==> src/rtl/branch_redirect.sv <==
// Branch resolution and fetch-redirect unit: resolves CBZ/B in execute and drives a
// registered, single-cycle redirect plus pipeline flushes into fetch/decode.
module branch_redirect #(
    parameter int N  = 64,
    parameter int CW = 32
) (
    input  logic          clk,
    input  logic          reset,
    input  logic          Valid_E,
    input  logic [N-1:0]  PC_E,
    input  logic [N-1:0]  SignImm_E,
    input  logic          Branch_E,
    input  logic          UncondBranch_E,
    input  logic          Zero_E,
    output logic          PCSrc_F,
    output logic [N-1:0]  PCBranch_F,
    output logic          Flush_D,
    output logic          Flush_E,
    output logic [CW-1:0] TakenCount,
    output logic [CW-1:0] SquashCount
);

    typedef enum logic {IDLE, REDIRECT} state_t;

    localparam logic [CW-1:0] CNT_ONE = {{(CW-1){1'b0}}, 1'b1};
    localparam logic [CW-1:0] CNT_MAX = {CW{1'b1}};

    state_t        state;
    state_t        state_next;
    logic          squash;
    logic          take_e;
    logic          squash_event;
    logic [N-1:0]  target_e;
    logic [N-1:0]  target_m;
    logic [CW-1:0] taken_cnt;
    logic [CW-1:0] squash_cnt;

    assign target_e = PC_E + (SignImm_E << 2);

    // The E-stage instruction during a redirect cycle is wrong-path, so it can never be taken.
    always_comb begin
        squash       = (state == REDIRECT);
        take_e       = ~reset & Valid_E & ~squash & (UncondBranch_E | (Branch_E & Zero_E));
        squash_event = squash & Valid_E & (UncondBranch_E | Branch_E);
    end

    always_comb begin
        state_next = IDLE;
        case (state)
            IDLE:     if (take_e) state_next = REDIRECT;
            REDIRECT: if (take_e) state_next = REDIRECT;
            default:  state_next = IDLE;
        endcase
    end

    always_comb begin
        PCSrc_F     = 1'b0;
        Flush_D     = 1'b0;
        Flush_E     = 1'b0;
        PCBranch_F  = target_m;
        TakenCount  = taken_cnt;
        SquashCount = squash_cnt;
        if (state == REDIRECT) begin
            PCSrc_F = 1'b1;
            Flush_D = 1'b1;
            Flush_E = 1'b1;
        end
    end

    // Counters saturate at all-ones rather than wrapping.
    always_ff @(posedge clk) begin
        if (reset) begin
            state      <= IDLE;
            target_m   <= '0;
            taken_cnt  <= '0;
            squash_cnt <= '0;
        end else begin
            state <= state_next;
            if (take_e) begin
                target_m <= target_e;
            end
            if (take_e && (taken_cnt != CNT_MAX)) begin
                taken_cnt <= taken_cnt + CNT_ONE;
            end
            if (squash_event && (squash_cnt != CNT_MAX)) begin
                squash_cnt <= squash_cnt + CNT_ONE;
            end
        end
    end

endmodule
==> config.mk <==
export PLATFORM = ihp-sg13g2
export DESIGN_NAME = branch_redirect
export DESIGN_NICKNAME = d
export VERILOG_FILES = /design/src/rtl/branch_redirect.sv
export SDC_FILE = /design/constraint.sdc
export NUM_CORES = 1
export LEC_CHECK = 0
export BUFFER_PORTS_ARGS = -buffer_cell sg13g2_buf_2
export CAP_MARGIN = 20
export CORE_MARGIN = 18
export CORE_UTILIZATION = 50
export CTS_BUF_LIST = sg13g2_buf_8
export DETAILED_ROUTE_END_ITERATION = 12
export PLACE_DENSITY_LB_ADDON = 0.08
export SYNTH_ARGS = -nofsm -noshare
export SYNTH_HDL_FRONTEND = slang
export SYNTH_SLANG_ARGS = --single-unit
==> constraint.sdc <==
create_clock -name clk -period 1.9 [get_ports clk]
set_clock_uncertainty 0.05 [all_clocks]
set_input_delay 0.095 -clock clk [delete_from_list [all_inputs] [get_ports clk]]
set_output_delay 0.095 -clock clk [all_outputs]
set_load 0.1 [all_outputs]
==> results by stage, run 1 <==
Run status:
- The flow ran to the end, but the final reports show violations.
- The final reports fail on max-fanout violations, negative setup slack.

STA:
- Setup violations remaining at the end of the flow were counted as 3.
- The final number of max-transition violations came to 0.
- The maximum frequency from static timing analysis is 0.523 GHz.
- The max-fanout violation count is 1.
- Once routing completed, OpenROAD measured the worst setup slack at -0.0116 ns.
- After layout, the minimum clock period comes to 1.91 ns.
- The worst pin sits at a relative slew slack of 89.6%.
- The slew of the pin with the lowest slew margin is 0.262 ns.
- The setup total negative slack is -0.0175 ns.
- In the finished design, the share of the clock period the worst path needs comes to 101%.
- The count of endpoints failing hold in the final timing report came to 0.
- Setup repair after global routing could not meet its margin everywhere.

Cells and area:
- The share of layout cells above drive strength 1 is 22.3%.
- Across the whole layout, storage elements account for 6400 um2.
- The net count of the finished layout is 2,026.
- Counting the fill cells in the layout gives 1,749.
- The count of antenna diodes in the layout is 0.
- Relative to the synthesized area, the layout overhead comes to 36.9%.
- Leaving out fill and tap cells, the most frequent cell in the layout is buf_2.
- The multi-input gate area in the final layout is 10,000 um2.
- Leaving out fill and tap cells, the most frequent cells in the layout are 273 x buf_2, 266 x buf_1, 163 x nor2_1, 129 x tiehi, 128 x nand2_1.
- The final cell count without fillers is 1,898.

Critical path:
- The setup path with the least slack is of type in -> reg.
- STA classifies the critical path endpoint as a flip-flop.
- The slowest stage of the critical path is the or3_1 cell.
- The maximum fanout along the worst path is 5.
- Data on the critical path is required at its endpoint by 2.02 ns.
- Walking the worst path, the cells encountered are buf_8 -> xor2_1 -> nand4_1 -> or3_1 -> nor4_2 -> buf_2 -> nor2_2 -> a221oi_1 -> buf_2 -> a21o_2 -> a21oi_2 -> o21ai_1 -> a21o_1 -> o21ai_1 -> xnor2_1 -> o21ai_1.
- The start point of the critical path is SignImm_E[13].
- In this design, the stage delay of the slowest critical-path cell is 0.20 ns.
- In this run the critical register-to-register path is launched from SquashCount[1].
- The most numerous cell type found on the critical path is o21ai_1.
- The worst setup path is launched from an input pin.
- Data on the critical path arrives at its endpoint at 2.03 ns.

Synthesis:
- The part of the Yosys area used for sequential elements is 36.7%.
- For this run, the number of Yosys warnings is 1.
- The area of the mapped netlist is 17,200 um2.
- The dominant synthesized flop cell is dfrbpq_1.
- The instance count of the mapped netlist is 1,241.
- The number of library cell types mapped by synthesis is 38.
- The average instance area after synthesis is 13.9 um2.
- The synthesized flop and latch total is 129.

Placed design:
- The congestion estimate from routability-driven global placement came to 0.547.
- The cell count after placement is 1,805.
- The quantity of I/O buffers inserted on ports is 262.
- Once detailed placement completed, the half-perimeter wirelength came to 34,800 um.
- The worst-case setup slack after placement is -0.255 ns.

CTS:
- The clock-pin slew on the worst setup and hold paths is 0.02 ns.
- The tree is rooted in a buf_8.
- At the later pin of the worst-skew pair, clock insertion delay measures 0.30 ns.
- Counting every sink on the clock net gives 129.
- Counting along the longest clock path gives a buffer depth of 3.
- TritonCTS built the clock tree.
- The H-tree generated during clock tree synthesis spans 5 levels.
- The number of CTS-inserted buffers is 49.

Power and ir drop:
- Of the total power, combinational logic draws 18.5%.
- The power density over the cells is 348 nW/um2.
- Net switching is 23.8% of the power.
- The internal power summed over all cells is 6.26 mW.
- Of the total power, the clock network draws 34.7%.
- Summed over all cells, the static leakage comes to 757 nW.
- For this design the total switching power over the nets is 1.95 mW.
- Across the VDD grid, the largest voltage drop is 6510 uV.
- The sequential group share of total power is 46.8%.

Floorplanning:
- The area of the core is 33,600 um2.
- The die is 222 um tall.
- The well-tap cell count is 0.
- In this run the horizontal extent of the chip is 222 um.
- For this configuration, the core starts out at a cell density of 51.3%.
- The die covers 49,100 um2.
- The I/O pin count is 265.
- The initialized floorplan defines 48 standard-cell rows.

Global routing:
- The number of global-route vias before repair is 9,957.
- The overall routing resource usage is 11.0%.
- The largest net degree at the start of global routing is 17.
- The initial antenna violation count is 0.
- The first global-routing pass estimated 63,800 um of wire.
- The total congestion overflow is 0.

Drt:
- The first TritonRoute pass finished after 4 iterations.
- The routed layout has 10,200 vias.
- The vias per cell is 5.39.
- Dividing the detail-routed wire length by the instance count gives 22.6 um.
- Detailed routing placed a total of 18,500 um of wire on Metal3.
- The total detailed-routing wirelength is 42,900 um.
- The wire length the detailed router placed on Metal2 is 22,900 um.
- The count of antenna-violating nets left after detailed routing is 0.
- After detailed routing, the Metal4 layer carries 1560 um of wire.
- The total DRC errors in the routed layout is 0.
- The number of DRC violations after detailed-routing iteration 0 is 485.

Run:
- The tool flagged a number of max-cap violations equal to 0.

Worst hold path:
- The origin of the worst min-delay path is SignImm_E[0].
- The min-delay analysis places its worst path in the category in -> reg.
## power groups by stage
| stage | Combinational (mW) | Clock, mW | Sequential, mW |
|---|---|---|---|
| global route | 1.65 | 3.01 | 3.85 |
| global placement | 1.43 | 0 | 3.87 |
| finish | 1.52 | 2.85 | 3.84 |
| floorplan | 0.708 | 0 | 4.16 |
| CTS | 1.46 | 2.88 | 3.84 |
| detailed placement | 1.45 | 0 | 3.87 |
## area by class of cell
| cell class | instances | area share, % |
|---|---|---|
| tie cells | 129 | 3.97 |
| clock buffers | 49 | 4.90 |
| repair buffers | 556 | 20.3 |
| inverters | 44 | 1.02 |
| multi-input cells | 983 | 42.5 |
| clock inverters | 8 | 0.185 |
| flip-flops and latches | 129 | 27.1 |
## per-layer routing
layer	vias to the layer above	part of all wire [%]	global-route usage, %
Metal5	-	0.0047	0
Metal4	2	3.6	0.161
Metal3	240	43	17.4
Metal2	4545	53	27.5
Metal1	5452	-	-
## synthesized netlist by cell type (all sizes together) (3+ instances only)
cell	instances	area, um2
o21ai	96	871
and3	16	203
and4	6	88.9
nor2	172	1250
a221oi	22	319
nand3	61	553
nor4	14	196
nand3b	3	38.1
a21oi	98	905
or2	14	129
and2	36	327
nand2	130	943
buf	83	811
xor2	81	1180
nand2b	13	118
nand4	16	174
dfrbpq	129	6320
a22oi	14	152
xnor2	98	1420
a21o	23	294
or3	6	76.2
inv	44	240
nor2b	5	45.4
nor3	56	515
## state kept, by name (all words and copies together) (netlist names)
signal       flops
TakenCount      32
SquashCount     32
PCBranch_F      64
squash           1
## critical path: cells and delay by family
| family | cells | cell delay (ns) |
|---|---|---|
| AO/OA/AOI/OAI | 7 | 0.75 |
| AND/OR/NAND/NOR | 4 | 0.60 |
| buffers and inverters | 3 | 0.33 |
| XOR/XNOR | 2 | 0.25 |
## metrics by stage
stage | area, um2 | hold WS [ns] | utilization (%) | power, mW
floorplan | 18300 | 0.151 | - | 4.87
global placement | 21700 | 0.217 | 64.6 | 5.30
detailed placement | 21700 | 0.224 | 64.6 | 5.32
CTS | 23000 | 0.0216 | 68.3 | 8.18
global route | 23600 | 0.0419 | 70.2 | 8.51
finish | 23600 | 0.0386 | 70.2 | 8.21
## final timing paths
kind | endpoint | slack (ns) | depth (start not counted)
hold / removal | PCBranch_F[2] | 0.04 | 4
hold reg to reg | PCBranch_F[52] | 0.24 | 2
setup / recovery | PCBranch_F[41] | -0.01 | 16
setup reg to reg | SquashCount[28] | 0.05 | 13
## cell families (layout without fill, tap and decap cells)
group	count (synthesis)	in the layout	synth area share, %
compound gates	253	253	14.7
other cells	1	129	0.0421
buf+inv	128	657	6.18
xor+xnor	179	179	15.1
mux	1	1	0.105
simple gates	550	550	27.2
flops	129	129	36.7
## timing repair
item,4_1_cts,5_1_grt
endpoints found under the hold margin,2,0
setup endpoints to repair,3,49
resized for setup,1,54
pin swaps,1,69
hold buffers,2,0
setup buffers,2,33
Note: power is estimated with default switching activity, not from simulation.
==> run 2: changes to the inputs <==
CAP_MARGIN = 10   (was 20)
CORE_UTILIZATION = 51   (was 50)
CTS_BUF_LIST = sg13g2_buf_4 sg13g2_buf_8   (was sg13g2_buf_8)
==> run 2 against run 1 <==
The flow still finishes with violations (max-fanout violations, negative setup slack). Maximum frequency down 8.6%. Setup slack worse by 0.18 ns. Combinational power up 6%. Flip-flop and latch count unchanged. Critical path depth up 12. Sequential share of layout area down 0.57 points. Design area up 2.1%. Global-route usage up 0.14 points. Hold slack better by 0.016 ns. Cell count up 3.3%.
==> results by stage, run 2 (synthesized netlist as in run 1, its figures left out) <==
CTS:
- The number of CTS-inserted buffers is 49 (unchanged).
- The buffer depth of the longest clock path came to 3 (unchanged).
- The clock-pin slew on the worst setup and hold paths came to 0.03 ns (about the same).
- The number of clock sinks was 129 (unchanged).
- The clock latency of the later-clocked register in the worst-skew pair is 0.31 ns (about the same).
- The CTS tree is done.
- The clock root buffer is buf_8.
- The H-tree depth was 5 (unchanged).

STA:
- The slew of the pin with the lowest slew margin is 0.270 ns (+0.00864 ns).
- The period utilization is 110% (+9.5 points).
- The final number of max-transition violations was 0 (unchanged).
- The count of endpoints failing hold in the final timing report is 0 (unchanged).
- The final count of negative-setup-slack endpoints is 6 (+3).
- The max-fanout violation count is 1 (unchanged).
- The worst-case setup margin in the final layout is -0.192 ns (-0.181 ns).
- The worst-case headroom to the max-slew limit is 89.2% (-0.34 points).
- The minimum clock period is 2.09 ns (+0.181 ns).
- The maximum frequency from static timing analysis is 0.478 GHz (-8.6%).
- Setup repair after global routing could not meet its margin everywhere.

Cells and area:
- The area growth from synthesis to layout is 39.8%.
- The count of antenna diodes in the layout is 0 (unchanged).
- The post-route standard cell area excluding fillers is 24,100 um2 (+2.1%).
- The number of flip-flops under the largest register name is 64 (unchanged).
- The share of layout cells above drive strength 1 is 21.6% (-0.72 points).
- The most common library cell in the layout ignoring fill and taps is buf_1.
- In the layout the commonest cells are 330 x buf_1, 271 x buf_2, 164 x nor2_1, 130 x nand2_1, 129 x tiehi.
- The net count of the finished layout came to 2,088 (+3.1%).

Drt:
- The total detailed-routing wirelength came to 44,100 um (+2.8%).
- The routed wirelength normalized by instance count is 22.5 um (-0.47%).
- The total DRC errors in the routed layout is 0 (unchanged).
- The first-pass iteration count of the detailed router is 4 (unchanged).
- The total via count in the routed design is 10,700 (+4.8%).
- The number of DRC violations after detailed-routing iteration 0 is 725 (+49%).
- The vias per cell is 5.47 (+1.4%).
- The count of antenna-violating nets left after detailed routing is 0 (unchanged).

Power and ir drop:
- The peak supply drop is 5600 uV (-14%).
- The leakage power is 716 nW (-5.4%).
- The power density over the cells is 345 nW/um2 (-0.89%).

Placed design:
- The post-detailed-placement cell area is 21,700 um2 (-0.24%).
- The final HPWL from detailed placement is 34,300 um (-1.6%).
- The quantity of I/O buffers inserted on ports is 262 (unchanged).
- The last weighted congestion value of the routability-driven placer is 0.551 (+0.82%).
- The worst-case setup slack after placement came to -0.333 ns (-0.0774 ns).

Critical path:
- The required time of the worst setup path is 2.02 ns (about the same).
- The maximum fanout along the worst path came to 2 (-3).
- The arrival time at the worst endpoint is 2.21 ns (+0.18 ns).
- The setup path with the least slack is of type in -> reg.
- The critical path startpoint category is an input pin.
- The reg2reg setup slack was 0.07 ns (+0.02 ns).
- STA classifies the critical path endpoint as a flip-flop.

Global routing:
- The global-route wire length before repair is 63,600 um (-0.27%).
- The Metal4 routing resource usage after global routing is 0.539% (+0.38 points).
- The Metal3 demand-to-capacity share in global routing is 17.0% (-0.37 points).
- The overall routing resource usage is 11.1% (+0.14 points).
- The largest net degree at the start of global routing is 17 (unchanged).
- The number of global-route vias before repair is 9,924 (-0.33%).
- The initial antenna violation count is 0 (unchanged).
- The total congestion overflow is 0 (unchanged).
- The most crowded layer after global routing is Metal2.
- The Metal2 track demand over resource in global routing is 28.3% (+0.80 points).

Run status:
- The final reports fail on max-fanout violations, negative setup slack.
- The run finished, with violations left.

Floorplanning:
- The well-tap cell count came to 0 (unchanged).
- The area of the core is 33,300 um2 (-1.0%).
- The initial cell density of the core is 51.8% (+0.54 points).
- The total die area is 48,300 um2 (-1.6%).
- The total number of placement rows is 48 (unchanged).
- The I/O pin count came to 265 (unchanged).
- The die height is 220 um (-0.83%).
- The die boundary width is 220 um (-0.83%).

Run:
- The max-capacitance violation count came to 0 (unchanged).

Worst hold path:
- The worst hold path belongs to the class in -> reg.
==> run 2: area by class of cell <==
cell class	count	area, um2
clock buffer	49	1160
tie	129	936
timing repair buffer	618	5300
clock inverter	9	49.0
sequential	129	6400
multi-input combinational	983	10000
inverter	44	240
fill	1650	9170
==> run 2: worst paths after layout <==
kind	from	to	cells past startpoint
hold reg to reg	PCBranch_F[52]	PCBranch_F[52]	2
setup reg to reg	TakenCount[24]	TakenCount[29]	18
setup / recovery	SignImm_E[12]	PCBranch_F[14]	28
hold / removal	PC_E[53]	PCBranch_F[53]	4
==> run 2: timing repair <==
action / in CTS / in global routing
gates resized for setup: 1 / 54
setup endpoints to repair: 5 / 49
pin swaps: 5 / 55
setup buffers: 5 / 103
hold buffers: 2 / 0
endpoints found under the hold margin: 2 / 0
==> run 2: stage by stage <==
step | total power, mW | TNS [ns] | std cells | hold slack [ns] | util [%]
finish | 8.31 | -0.339 | 1961 | 0.0544 | 72.4
global route | 8.61 | -3.30 | 1961 | 0.0324 | 72.4
CTS | 8.19 | -0.000672 | 1863 | 0.0419 | 69.0
detailed placement | 5.32 | -8.73 | 1798 | 0.226 | 65.1
global placement | 5.30 | -5.03 | 1798 | 0.219 | 65.1
floorplan | 4.87 | -0.457 | 1369 | 0.151 | -
==> run 2: layer usage <==
metal	up-vias	wire length, um
Metal1	5589	-
Metal2	4833	23200
Metal3	307	18600
Metal4	0	2280
Metal5	-	0
==> run 2: report_power, final <==
| group | internal, mW | switching, mW |
|---|---|---|
| logic | 0.606 | 0.999 |
| clock network | 1.90 | 0.970 |
| registers | 3.80 | 0.0367 |
| total | 6.31 | 2.01 |
==> run 2: critical path: stages <==
cell	delay [ns]
buf_16	0.05
xor2_1	0.14
buf_1	0.10
buf_1	0.07
buf_1	0.08
buf_1	0.09
buf_1	0.08
buf_1	0.07
buf_1	0.06
buf_1	0.07
buf_1	0.07
buf_1	0.07
buf_1	0.07
buf_1	0.07
buf_1	0.07
buf_1	0.08
buf_1	0.08
buf_1	0.07
buf_1	0.06
buf_1	0.07
buf_1	0.07
buf_1	0.08
buf_1	0.08
buf_1	0.08
buf_2	0.09
and2_1	0.08
nor3_1	0.03
nor3_1	0.08
